`src/rtl/shift_r_seq.sv`:
```
// Iterative MIPS32 right shifter (SRL/SRA/SRLV/SRAV): STEP bits per cycle, ceil(SHAMT/STEP) SHIFT cycles, then a one-cycle DONE.
// The shifter accepts a new request only in IDLE; the caller stalls on busy, and a start received while busy is dropped.
module shift_r_seq #(
  parameter int unsigned STEP = 1
) (
  input  logic        clk,
  input  logic        rst,
  input  logic        start,
  input  logic [31:0] IN,
  input  logic [4:0]  SHAMT,
  input  logic        ARITH,
  output logic        busy,
  output logic        done,
  output logic [31:0] OUT
);

  typedef enum logic [1:0] {
    S_IDLE  = 2'd0,
    S_SHIFT = 2'd1,
    S_DONE  = 2'd2
  } state_t;

  localparam logic [4:0] STEP_AMT = 5'(STEP);

  state_t      state_q, state_d;
  logic [31:0] data_q,  data_d;
  logic [31:0] out_q,   out_d;
  logic [4:0]  count_q, count_d;
  logic        fill_q,  fill_d;

  logic [3:0]  k;
  logic [31:0] fill_mask;
  logic [31:0] shifted;
  logic [4:0]  count_nxt;

  // The last step is shortened so the total shift distance is exactly SHAMT.
  always_comb begin
    k         = (count_q < STEP_AMT) ? count_q[3:0] : STEP_AMT[3:0];
    fill_mask = ~(32'hFFFF_FFFF >> k);
    shifted   = (data_q >> k) | (fill_q ? fill_mask : 32'h0);
    count_nxt = count_q - {1'b0, k};
  end

  always_comb begin
    state_d = state_q;
    data_d  = data_q;
    count_d = count_q;
    fill_d  = fill_q;
    out_d   = out_q;
    case (state_q)
      S_IDLE: begin
        if (start) begin
          data_d  = IN;
          count_d = SHAMT;
          fill_d  = ARITH & IN[31];
          if (SHAMT == 5'd0) begin
            out_d   = IN;
            state_d = S_DONE;
          end else begin
            state_d = S_SHIFT;
          end
        end
      end
      S_SHIFT: begin
        data_d  = shifted;
        count_d = count_nxt;
        if (count_nxt == 5'd0) begin
          out_d   = shifted;
          state_d = S_DONE;
        end
      end
      S_DONE:  state_d = S_IDLE;
      default: state_d = S_IDLE;
    endcase
  end

  always_ff @(posedge clk or posedge rst) begin
    if (rst) begin
      state_q <= S_IDLE;
      data_q  <= 32'h0;
      count_q <= 5'd0;
      fill_q  <= 1'b0;
      out_q   <= 32'h0;
    end else begin
      state_q <= state_d;
      data_q  <= data_d;
      count_q <= count_d;
      fill_q  <= fill_d;
      out_q   <= out_d;
    end
  end

  assign busy = (state_q != S_IDLE);
  assign done = (state_q == S_DONE);
  assign OUT  = out_q;

endmodule

```
`config.mk`:
```
export PLATFORM = asap7
export DESIGN_NAME = shift_r_seq
export DESIGN_NICKNAME = d
export VERILOG_FILES = /design/src/rtl/shift_r_seq.sv
export SDC_FILE = /design/constraint.sdc
export NUM_CORES = 1
export LEC_CHECK = 0
export BUFFER_PORTS_ARGS = -buffer_cell BUFx2_ASAP7_75t_R
export CAP_MARGIN = 30
export CORE_MARGIN = 1.5
export CORE_UTILIZATION = 52
export CORNER = TC
export DETAILED_ROUTE_END_ITERATION = 10
export PLACE_DENSITY = 0.89
export SETUP_SLACK_MARGIN = 40.0
export SLEW_MARGIN = 20
export SYNTH_ARGS = -nofsm -noshare
export SYNTH_HDL_FRONTEND = slang
export SYNTH_SLANG_ARGS = --single-unit
```
`constraint.sdc`:
```
# times in ps, capacitances in fF
create_clock -name clk -period 214 [get_ports clk]
set_input_delay 32.1 -clock clk [delete_from_list [all_inputs] [get_ports clk]]
set_output_delay 32.1 -clock clk [all_outputs]
set_load 3 [all_outputs]
```
# Yosys cells after proc, flatten, opt, wreduce, memory -nomap -nowiden

Cells that the tools add are included.

$add $sub $neg: 1
Multiply operators: 0
Divide/modulo/power cells: 0
Order comparisons: 1
Eq/ne operators: 5
Shift-type cells: 2
Mux-type cells: 14
Bitwise gates (word level): 3
Reductions and logical operators: 9

Operators by type and width:

| kind                                                                          | count |
|---|---|
| 32-bit 2-to-1 mux                                                             | 5 |
| 32-bit one-hot mux with 2 select lines                                        | 2 |
| 32-bit inverter                                                               | 1 |
| 32-bit OR                                                                     | 1 |
| 32-bit by 4-bit right shift with 32-bit output                                | 1 |
| 32-bit by 4-bit right shift with 32-bit output (first input constant)         | 1 |
| 5-bit logical NOT                                                             | 2 |
| 5-bit one-hot mux with 2 select lines                                         | 1 |
| 2-bit 2-to-1 mux                                                              | 3 |
| 2-bit inequality test (second input constant)                                 | 3 |
| 2-bit AND reduction                                                           | 3 |
| 5-bit by 1-bit less-than comparator with 1-bit output (second input constant) | 1 |
| 5-bit 2-to-1 mux                                                              | 1 |
| 5-bit by 4-bit subtractor with 5-bit output                                   | 1 |
| 4-bit 2-to-1 mux                                                              | 1 |
| 2-bit one-hot mux with 2 select lines                                         | 1 |
| 4-bit AND reduction                                                           | 1 |
| 2-bit nonzero test                                                            | 2 |
| 2-bit by 1-bit == test with 1-bit output (second input constant)              | 1 |
| 2-bit == test (second input constant)                                         | 1 |
| 2-bit logical NOT                                                             | 1 |
| 1-bit AND                                                                     | 1 |

Register bits: 72
Bits in latches: 0
Bits in writable memories: 0
Bits in read-only memories: 0
Input port bits: 41
Logic and storage cells: 40
Memories kept: 0

# Longest topological paths before layout

Gate-level depths: netlist (run 1).

Word-level depth: 8
Gate-level depth with buffers: 7

# Least setup slack after synthesis (run 1)

OpenSTA, ideal clock, no wires.

Path kind: register to register
Start point: reg count_q[3]
End point: reg out_q[0], in the netlist OUT[0]
Setup time: 28.5 ps
Arrival: 217.0 ps
Required time: 185.5 ps
Setup slack: -31.5 ps
Stages on the path, launching flop included: 8
Path through: DFFASRHQNx1 -> AND4x1 -> BUFx6f -> AND2x4 -> OAI21x1 -> BUFx6f -> BUFx12f -> AOI22x1

Longest elaborated chain between the ends: 8
Elaborated cells between the ends (all ways): 13
Those cells by class: 1 x add/sub; 1 x order compare; 1 x eq/ne; 2 x shift; 4 x mux; 2 x bitwise; 2 x reduce/logical

Ends and longest elaborated chain:

| item                                                                                          | RTL line | text |
|---|---|---|
| from (decl)                                                                                   | 28       | `logic [4:0] count_q, count_d;` |
| from (signal assigned)                                                                        | 87       | `count_q <= count_d;` |
| branches (longest 8 deep; another with 5-bit by 1-bit less-than comparator with 1-bit output) | -        |  |
| to (signal assigned)                                                                          | 89       | `out_q <= out_d;` |
| to (decl)                                                                                     | 27       | `logic [31:0] out_q, out_d;` |

Several ways; the timed one is not identified. The select of a mux whose other input is x is not followed.
A chain may end at the register's enable or synchronous reset.

# Worst setup path in the final report (run 1)

Start point: reg state_q[0]
End point: reg out_q[16], in the netlist OUT[16]

Longest elaborated chain between the ends: 3
Elaborated cells between the ends (all ways): 8
Those cells by class: 4 x eq/ne; 1 x mux; 3 x reduce/logical

Ends and longest elaborated chain:

| item                                                                          | RTL line | text |
|---|---|---|
| from (decl)                                                                   | 25       | `state_t state_q, state_d;` |
| from (signal assigned)                                                        | 85       | `state_q <= state_d;` |
| 2-bit by 1-bit == test with 1-bit output or 2-bit logical NOT (tied branches) | 50       | `case (state_q)` |
| 2-bit inequality test (no source line) or 2-bit nonzero test (tied branches)  | -        |  |
| 4-bit AND reduction (no source line)                                          | -        |  |

Parallel ways exist; a longest one is shown, timed or not.

==> flow_summary_export.csv, run 1 <==
group,metric,value,unit
route,final_antenna_net_count,0,
final_layout,area_growth_syn_to_layout,43.4,%
min_path,holdCritPathClass,"input port to flop",
critical_path,cp_data_arrival_time,300,ps
logic_synthesis,syn_area_per_cell,0.155,um^2
route,drc_errors,0,
route,route.vias.total,5853,
global_route,grt_pass1_vias,5253,
timing,setup_viol_count_final,74,
timing,slew_violations,0,
floorplanning,dieArea,200,um^2
critical_path,path_class,"flop to flop",
global_route,grt_pass1_wl,2.55,mm
outcome,failed_checks,"negative setup slack",
route,drt-total-wl,1.79,mm
critical_path,cp_cell_sequence,"BUFx3 > INVx8 > BUFx6f > AND2x4 > BUFx12f > OA211x2 > AOI22x1",
critical_path,max_stage_delay,66,ps
critical_path,crit_path_start,"state_q[0]$_DFFE_PP0P_",
critical_path,cp.buffers_inverters,4,
global_route,grt_remaining_overflow,0,
critical_path,endpoint_kind,"flop",
global_route,track_usage,9.84,%
timing,worstMarginPinSlew,156,ps
timing,fmax,3930,MHz
power,irDropWorstVdd,17.4,mV
logic_synthesis,synth_comb_area_leader,"compound AO/OA/AOI/OAI gates",
floorplanning,core_region_area,120,um^2
clock_network,cts_tree,"built",
power,leakage,77.4,nW
critical_path,path_delay_family,"buffers and inverters",
critical_path,reg2reg_from,"state_q[0]$_DFFE_PP0P_",
flow_run,cap_violations,0,
clock_network,clock_latency,64,ps
logic_synthesis,synth-seq-area-share,42.2,%
logic_synthesis,synth_xor_area_share,0,%
placed_design,dp_hpwl,1.04,mm
clock_network,cts_buffer_depth,2,
critical_path,critPathRequiredTime,259,ps
floorplanning,die_h,14.1,um
route,wl_m4,259,um
floorplanning,rows,40,
power,p_clk_share,8.8,%
power,p_sw_share,40.4,%
timing,post-route-min-period,255,ps
power,power_frac_seq,25.2,%
logic_synthesis,yosys_warnings,1,
placed_design,place_congestion,0.516,
logic_synthesis,syn_area,64.6,um^2
power,p_sw,0.00139,W
critical_path,crit_path_max_fanout,32,
logic_synthesis,synth-simple-area-share,12.5,%
timing,whs,4.41,ps
logic_synthesis,synth.distinct_cells,31,
placed_design,port_buffers,74,
critical_path,startpoint_type,"flop",
logic_synthesis,synth_compound_area_share,36.1,%
outcome,status,"finished, violations left",
placed_design,place_inst,656,
timing,finalHoldViolCount,0,
route,viasPerCell,7.45,
final_layout,regArea,27.3,um^2
power,p_int,0.00205,W
final_layout,fin_cells,786,
logic_synthesis,synth_adder_area_share,0,%
clock_network,cts_made_buffers,9,
route,wl_m3,917,um
route,first_pass_iters,4,
clock_network,clkTransAtPathRegs,24,ps
power,p_per_area,37200,nW/um^2
final_layout,num-fill-cells,442,
final_layout,layout-drive-gt1-share,48.7,%
timing,grt_setup_unrepaired,"true",
timing,fin_skew,4.32,ps
timing,setup_slack,-40.7,ps
power,combPwrFrac,65.9,%
floorplanning,io_pins,75,
final_layout,insertedDiodeCount,0,
timing,slew_headroom,51.3,%
logic_synthesis,syn_inst,418,
clock_network,ctsRootBufferMaster,"BUFx4",
clock_network,htree_levels,3,
route,initialDrtViolationCount,265,
final_layout,multi_input_area,31.8,um^2
floorplanning,initial_core_util,53.8,%
final_layout,nets,742,
route,wire_per_inst,2.28,um
min_path,min_from,"SHAMT[2]",
timing,post-route-period-util,119,%
route,drt-m2-wl,534,um
logic_synthesis,yosys_register_bits,72,
clock_network,clock-sinks,72,
global_route,grt_max_degree,73,
critical_path,critPathSlowestCell,"DFFASRHQNx1",
floorplanning,die_w,14.1,um
==> per-stage QoR <==
step / worst slack (ps) / TNS (ps) / instance area, um^2 / power (W) / utilization, %
2_1_floorplan: -31.5 / -1781 / 68.5 / 0.00223 / -
3_3_place_gp: -27.6 / -1689 / 78.3 / 0.00256 / 65.1
3_5_place_dp: -29.4 / -1781 / 78.3 / 0.00259 / 65.1
4_1_cts: -36.2 / -2243 / 89.4 / 0.00322 / 74.4
5_1_grt: -45.3 / -2901 / 92.7 / 0.00354 / 77.1
6_report: -40.7 / -2420 / 92.7 / 0.00345 / 77.1
==> final timing paths <==
| path | endpoint | slack, ps | cells past startpoint |
|---|---|---|---|
| max reg2reg | OUT[16]$_DFFE_PP0P_ | -41 | 7 |
| max in group asynchronous | data_q[29]$_DFFE_PP0P_ | 153 | 4 |
| min in group asynchronous | OUT[6]$_DFFE_PP0P_ | 10 | 4 |
| max | OUT[16]$_DFFE_PP0P_ | -41 | 7 |
| min reg2reg | data_q[0]$_DFFE_PP0P_ | 57 | 1 |
| min | count_q[2]$_DFFE_PP0P_ | 4 | 4 |
==> power by group through the flow <==
| stage | registers (W) | clock network, W | logic, W |
|---|---|---|---|
| after floorplan | 0.000864 | 0 | 0.00137 |
| after global placement | 0.000889 | 0 | 0.00167 |
| after detailed placement | 0.000894 | 0 | 0.00170 |
| after CTS | 0.000862 | 0.000300 | 0.00206 |
| after global routing | 0.000880 | 0.000317 | 0.00235 |
| final | 0.000870 | 0.000303 | 0.00227 |
==> layout make-up <==
cell class,count,area share [%]
tie,72,3.40
inverter,41,2.08
timing repair buffer,243,26.1
multi-input combinational,262,34.4
tap,80,2.52
clock inverter,3,0.252
sequential,72,29.5
clock buffer,13,1.84
==> what timing repair did <==
action | 4_1_cts | 5_1_grt
pin swaps | 8 | 17
gates resized for setup | 63 | 18
setup buffers | 46 | 22
endpoints found under the hold margin | 34 | 6
gates cloned | 5 | 6
endpoints found under the setup margin | 106 | 106
hold buffers | 34 | 1
==> cell families after synthesis <==
group	after synthesis
AOI/OAI and AO/OA	176
and+or+nand+nor	85
buffers and inverters	84
DFF	72
other	1
==> sequential cells by signal, summed over array words and instances (netlist names) <==
| name | count |
|---|---|
| fill_q | 1 |
| state_q | 2 |
| OUT | 32 |
| data_q | 32 |
| count_q | 5 |
==> worst reg2reg max path, stage by stage (launching register included) <==
cell	delay, ps
DFFASRHQNx1	66
BUFx3	28
INVx8	10
BUFx6f	20
AND2x4	23
BUFx12f	22
OA211x2	50
AOI22x1	17
==> synthesized netlist by cell type <==
master,number,share of area (%)
BUFx6f,4,0.90
AND4x1,3,0.47
OR2x2,1,0.14
OR5x1,1,0.18
AO21x1,3,0.41
INVx1,40,2.7
INVx4,1,0.14
BUFx2,31,3.5
AO22x1,1,0.20
AND2x4,1,0.23
NAND2x1,34,4.6
NOR3x1,2,0.50
NOR2x1,4,0.54
OA22x2,1,0.23
AOI22x1,65,15
OA211x2,32,5.8
BUFx12f,3,1.2
AND2x2,33,4.5
DFFASRHQNx1,72,42
NOR3x2,1,0.45
OAI21x1,3,0.54
NAND3x1,1,0.25
AOI21x1,32,5.8
TIEHIx1,1,0.068
OA21x2,5,0.79
AO221x1,32,7.2
BUFx3,5,0.68
OAI22x1,1,0.23
AOI211x1,1,0.27
NAND2x2,1,0.23
AND3x1,3,0.41
==> routing by layer <==
metal	share of wire [%]	GRT usage, %
M6	0	0
M3	51	20.7
M4	14	2.30
M2	30	21.5
M7	0	0
M5	4.4	3.50
==> layout by cell type (no fill, tap or decap), types with 4 or more instances in the layout <==
cell type / count
NAND2x2: 4
BUFx6f: 37
DFFASRHQNx1: 72
BUFx2: 75
OA211x2: 32
NAND2x1: 32
INVx1: 38
AOI22x1: 65
BUFx4: 9
BUFx3: 120
AO221x1: 32
BUFx12f: 6
AND2x2: 33
TIEHIx1: 72
BUFx10: 4
AOI21x1: 32
OA21x2: 5
(Power assumes the default switching activity.)
==> inputs of run 2 (changes only) <==
Settings changed: CORE_ASPECT_RATIO set to 1.1.
==> flow_summary_export.csv, run 2 (synthesis results as in run 1) <==
group,metric,value,unit
power,irDropWorstVdd,19.8,mV
power,p_clk_share,9.3,%
timing,worstMarginPinSlew,133,ps
critical_path,crit_path_start,"state_q[1]$_DFFE_PP0P_",
critical_path,critPathRequiredTime,182,ps
power,p_int,0.00212,W
route,route.vias.total,5906,
power,leakage,81.0,nW
clock_network,ctsRootBufferMaster,"BUFx4",
global_route,grt_remaining_overflow,0,
timing,slew_headroom,58.4,%
critical_path,critPathCapture,"done",
critical_path,path_common_cell,"BUFx6f",
critical_path,cp_cell_sequence,"BUFx6f > BUFx6f > BUFx6f > NOR2x2 > BUFx6f",
critical_path,r2r-end,"OUT[7]$_DFFE_PP0P_",
floorplanning,die_w,13.6,um
power,power_frac_seq,24.6,%
timing,setup_viol_count_final,72,
floorplanning,rows,42,
clock_network,clkTransAtPathRegs,22,ps
clock_network,cts_buffer_depth,2,
route,initialDrtViolationCount,277,
timing,slew_violations,0,
floorplanning,io_pins,75,
min_path,holdCritPathClass,"input port to flop",
timing,grt_setup_unrepaired,"true",
timing,fin_skew,4.76,ps
final_layout,post-route-cell-area,94.8,um^2
critical_path,reg2reg_from,"state_q[0]$_DFFE_PP0P_",
critical_path,crit_path_max_fanout,3,
route,final_antenna_net_count,0,
critical_path,rr_worst_depth,7,
route,drt-total-wl,1.88,mm
critical_path,endpoint_kind,"primary output",
critical_path,cp_data_arrival_time,218,ps
clock_network,clock-sinks,72,
power,p_sw,0.00142,W
route,first_pass_iters,4,
timing,finalHoldViolCount,0,
final_layout,utilization,79.0,%
route,wire_per_inst,2.32,um
power,p_sw_share,40.1,%
critical_path,critPathSlowestCell,"DFFASRHQNx1",
critical_path,path_class,"flop to primary output",
placed_design,place_congestion,0.543,
route,viasPerCell,7.27,
critical_path,r2r_setup_slack,-35,ps
critical_path,startpoint_type,"flop",
critical_path,max_stage_delay,68,ps
power,combPwrFrac,66.1,%
final_layout,nets,764,
floorplanning,core_region_area,120,um^2
clock_network,cts_made_buffers,9,
final_layout,insertedDiodeCount,0,
timing,fmax,3990,MHz
floorplanning,dieArea,200,um^2
min_path,hold-path-cell-count,4,
final_layout,layout_commonest_cell,"BUFx3",
power,p_per_area,37300,nW/um^2
timing,post-route-min-period,251,ps
placed_design,port_buffers,74,
clock_network,clock_latency,65,ps
route,drc_errors,0,
final_layout,area_growth_syn_to_layout,46.7,%
outcome,status,"finished, violations left",
floorplanning,initial_core_util,53.8,%
timing,setup_slack,-36.5,ps
placed_design,placed_area,78.5,um^2
placed_design,dp_hpwl,1.06,mm
timing,post-route-period-util,117,%
flow_run,cap_violations,0,
final_layout,final_cell_mix,"BUFx3, BUFx2, DFFASRHQNx1, TIEHIx1, AOI22x1",
global_route,track_usage,11.3,%
global_route,grt_pass1_wl,2.87,mm
clock_network,htree_levels,3,
outcome,failed_checks,"negative setup slack",
floorplanning,die_h,14.7,um
global_route,grt_pass1_vias,5602,
global_route,grt_max_degree,73,
final_layout,layout-drive-gt1-share,50.5,%
clock_network,cts_tree,"built",
[run 2: cell types whose count changed in the layout (fill, tap and decap cells not counted), sizes merged]
cell,change
BUF,+25
INV,-3
[run 2: worst min path at each step]
stage | endpoint | slack [ps] | from
after floorplan | count_q[2]$_DFFE_PP0P_ | 38 | SHAMT[2]
after detailed placement | OUT[24]$_DFFE_PP0P_ | 57 | OUT[24]$_DFFE_PP0P_
after global placement | fill_q$_DFFE_PP0P_ | 56 | fill_q$_DFFE_PP0P_
after global routing | count_q[2]$_DFFE_PP0P_ | 3 | SHAMT[2]
after CTS | OUT[25]$_DFFE_PP0P_ | 4 | rst
final | count_q[2]$_DFFE_PP0P_ | 7 | SHAMT[2]
[run 2: metrics by stage]
step,hold WS (ps),total power (W),TNS [ps],worst slack [ps],std cells
finish,6.53,0.00353,-2198,-36.5,812
global route,3.44,0.00363,-2729,-45.1,812
CTS,4.02,0.00336,-1552,-35.2,789
detailed placement,57.4,0.00261,-1726,-27.6,665
global placement,55.9,0.00257,-1379,-22.4,665
floorplan,37.7,0.00223,-1781,-31.5,489
[run 2: power groups by stage]
stage               registers, W  logic, W  clock network (W)
finish                  0.000870   0.00234           0.000328
detailed placement      0.000896   0.00171                  0
CTS                     0.000861   0.00218           0.000323
floorplan               0.000864   0.00137                  0
global placement        0.000889   0.00168                  0
global route            0.000880   0.00242           0.000338
[run 2: layout make-up]
class	count	area, um^2
clock buffers	16	2.13
fillers	436	25.2
inverters	41	1.94
multi-input cells	262	32.0
flip-flops and latches	72	27.3
well taps	84	2.45
tie cells	72	3.15
repair buffers	265	25.9
[run 2: critical path, delay by kind of cell, from the launching register on]
family / cells / cell delay (ps)
buffers and inverters: 4 / 77
flip-flops: 1 / 68
AND/OR/NAND/NOR: 1 / 9
[run 2: repair_timing]
action,CTS,global route
hold endpoints to repair,34,9
endpoints found under the setup margin,106,106
setup buffers,58,21
resized for setup,96,13
hold buffers,34,1
pin swaps,31,27
cloned,16,1
[run 2: routing by layer]
metal	routed length, um	global-route usage (%)	vias to the layer above
M7	0	0	-
M6	0	0	0
M5	75	3.20	0
M4	235	2.60	77
M3	1030	25.3	572
M2	543	23.2	3190
M1	-	-	2067
==> inputs of run 3 (changes only) <==
Settings changed: ABC_AREA set to 1, CORE_UTILIZATION 52 to 53, GPL_TIMING_DRIVEN set to 1, PLACE_DENSITY 0.89 to 0.9.
==> flow_summary_export.csv, run 3 <==
group,metric,value,unit
outcome,status,"finished, violations left",
outcome,failed_checks,"negative setup slack",
route,drt-m2-wl,491,um
power,irDropWorstVdd,16.8,mV
flow_run,cap_violations,0,
final_layout,layout-drive-gt1-share,42.6,%
power,p_per_area,41300,nW/um^2
critical_path,max_stage_delay,70,ps
critical_path,critPathSlowestCell,"DFFASRHQNx1",
route,drc_errors,0,
critical_path,critPathRequiredTime,259,ps
final_layout,fin_cells,767,
timing,grt_setup_unrepaired,"true",
floorplanning,die_h,14.6,um
logic_synthesis,netlist_top_cells_area,"DFFASRHQNx1, AOI21x1, AND2x2",
floorplanning,io_pins,75,
final_layout,area_growth_syn_to_layout,36.4,%
global_route,grt_max_degree,37,
critical_path,startpoint_type,"flop",
clock_network,ctsRootBufferMaster,"BUFx4",
floorplanning,core_region_area,119,um^2
placed_design,place_inst,685,
critical_path,r2r_setup_slack,-44,ps
route,route.vias.total,5141,
route,final_antenna_net_count,0,
timing,fin_skew,3.95,ps
logic_synthesis,synth.distinct_cells,22,
clock_network,cts_made_buffers,9,
logic_synthesis,yosys.area.top_type,"DFFASRHQNx1",
route,wl_m3,879,um
critical_path,path_class,"flop to flop",
floorplanning,dieArea,198,um^2
min_path,hold-path-cell-count,3,
timing,post-route-min-period,258,ps
clock_network,clock-sinks,72,
route,wire_per_inst,2.13,um
logic_synthesis,syn_area_per_cell,0.144,um^2
floorplanning,rows,42,
timing,setup_slack,-44.4,ps
min_path,holdCritPathClass,"input port to flop",
critical_path,path_common_cell,"AOI21x1",
logic_synthesis,yosys_register_bits,72,
final_layout,nets,719,
placed_design,place_congestion,0.535,
critical_path,r2r-end,"data_q[27]$_DFFE_PP0P_",
timing,post-route-period-util,121,%
final_layout,insertedDiodeCount,0,
global_route,grt_pass1_wl,2.47,mm
clock_network,cts_tree,"built",
final_layout,utilization,74.4,%
global_route,track_usage,9.69,%
logic_synthesis,syn_inst,451,
global_route,grt_use_m4,2.52,%
global_route,grt_pass1_vias,4906,
critical_path,reg2reg_from,"state_q[1]$_DFFE_PP0P_",
logic_synthesis,synth-seq-area-share,41.9,%
timing,slew_headroom,60.7,%
timing,finalHoldViolCount,0,
route,viasPerCell,6.70,
logic_synthesis,synthTopCellsByCount,"AOI21x1, DFFASRHQNx1, AND2x2",
final_layout,layout_commonest_cell,"AOI21x1",
critical_path,rr_worst_depth,6,
route,initialDrtViolationCount,67,
min_path,holdPathEnd,"fill_q$_DFFE_PP0P_",
route,drt-total-wl,1.64,mm
global_route,gr-usage-m3,20.9,%
logic_synthesis,ys_async_sr_fraction,100,%
timing,slew_violations,0,
global_route,grtUsagem2,21.2,%
timing,fmax,3870,MHz
logic_synthesis,yosys_warnings,1,
logic_synthesis,yosysMostFrequentCell,"AOI21x1",
placed_design,port_buffers,74,
final_layout,final_cell_mix,"AOI21x1, BUFx3, DFFASRHQNx1, TIEHIx1, AND2x2",
min_path,min_from,"ARITH",
power,leakage,66.8,nW
route,wl_m4,209,um
critical_path,endpoint_kind,"flop",
logic_synthesis,synth_top_area_share,41.9,%
global_route,busiest_layer,"M2",
critical_path,cp_data_arrival_time,303,ps
critical_path,crit_path_max_fanout,36,
clock_network,clock_latency,63,ps
floorplanning,initial_core_util,54.5,%
floorplanning,die_w,13.6,um
clock_network,clkTransAtPathRegs,22,ps
timing,setup_viol_count_final,72,
placed_design,place_ws,-34.7,ps
route,first_pass_iters,4,
logic_synthesis,syn_area,65.1,um^2
placed_design,dp_hpwl,1.04,mm
critical_path,cp.buffers_inverters,2,
clock_network,htree_levels,3,
logic_synthesis,synth-main-ff-cell,"DFFASRHQNx1",
clock_network,cts_buffer_depth,2,
timing,worstMarginPinSlew,126,ps
critical_path,cp_cell_sequence,"BUFx3 > NAND2x2 > BUFx10 > AND2x2 > AOI21x1 > AOI21x1",
critical_path,path_delay_family,"flip-flops",
global_route,grt_remaining_overflow,0,
## run 3: cell count changes after synthesis, sizes merged, moves of 32 or more
cell   change
AND2      +34
AO221     -32
AOI21    +130
AOI22     -65
OA211     -32
OAI21     +36
## run 3: worst max path at each step
| stage | slack, ps | start | endpoint | cells after the start |
|---|---|---|---|---|
| 2_1_floorplan | -48 | count_q[1]$_DFFE_PP0P_ | OUT[0]$_DFFE_PP0P_ | 9 |
| 3_3_place_gp | -27 | count_q[4]$_DFFE_PP0P_ | OUT[26]$_DFFE_PP0P_ | 7 |
| 3_5_place_dp | -35 | state_q[1]$_DFFE_PP0P_ | count_q[2]$_DFFE_PP0P_ | 7 |
| 4_1_cts | -26 | count_q[1]$_DFFE_PP0P_ | OUT[27]$_DFFE_PP0P_ | 7 |
| 5_1_grt | -43 | state_q[0]$_DFFE_PP0P_ | OUT[23]$_DFFE_PP0P_ | 8 |
| 6_report | -44 | state_q[1]$_DFFE_PP0P_ | data_q[27]$_DFFE_PP0P_ | 6 |
## run 3: per-layer routing
metal  part of all wire [%]  vias up
M6                        0        0
M4                       13       57
M1                        -     1873
M3                       54      412
M2                       30     2799
M5                      3.4        0
M7                        0        -
## run 3: layout make-up
| class | instances | area [um^2] |
|---|---|---|
| Tap cell | 84 | 2.45 |
| Multi-Input combinational cell | 297 | 33.1 |
| Sequential cell | 72 | 27.3 |
| Timing Repair Buffer | 180 | 18.9 |
| Inverter | 46 | 2.27 |
| Clock buffer | 14 | 1.52 |
| Fill cell | 507 | 30.6 |
| Clock inverter | 2 | 0.146 |
| Tie cell | 72 | 3.15 |
## run 3: worst register-to-register path: cells and delay by family (launching register included)
family                 cells  stage delay, ps
AOI/OAI and AO/OA          2              32
buffers and inverters      2              63
DFF                        1              70
and+or+nand+nor            2              76
## run 3: logic make-up (layout without fill, tap and decap cells)
kind of cell,Yosys count,after routing,synth area share [%]
compound gates,211,211,37.6
buf+inv,81,242,8.31
simple gates,86,86,12.1
flops,72,72,41.9
other cells,1,72,0.0672
## run 3: per-stage QoR
stage | power [W] | cell area (um^2) | TNS, ps | hold slack [ps]
2_1_floorplan | 0.00254 | 69.1 | -2212 | 38.6
3_3_place_gp | 0.00284 | 77.9 | -1540 | 59.3
3_5_place_dp | 0.00289 | 77.9 | -1934 | 59.2
4_1_cts | 0.00347 | 86.2 | -1551 | 3.75
5_1_grt | 0.00378 | 88.8 | -2641 | 2.06
6_report | 0.00366 | 88.8 | -2332 | 3.71
## run 3: repair_timing
action,CTS,global route
pin swaps,11,9
gates resized for setup,76,19
gates cloned,4,3
hold buffers,4,0
setup buffers,40,15
setup endpoints to repair,106,106
hold endpoints to repair,25,0
## run 3: where the power goes
group          internal, W  switching (W)
Sequential        0.000732       0.000174
Combinational      0.00114        0.00135
Clock             0.000128       0.000141
Total              0.00200        0.00166
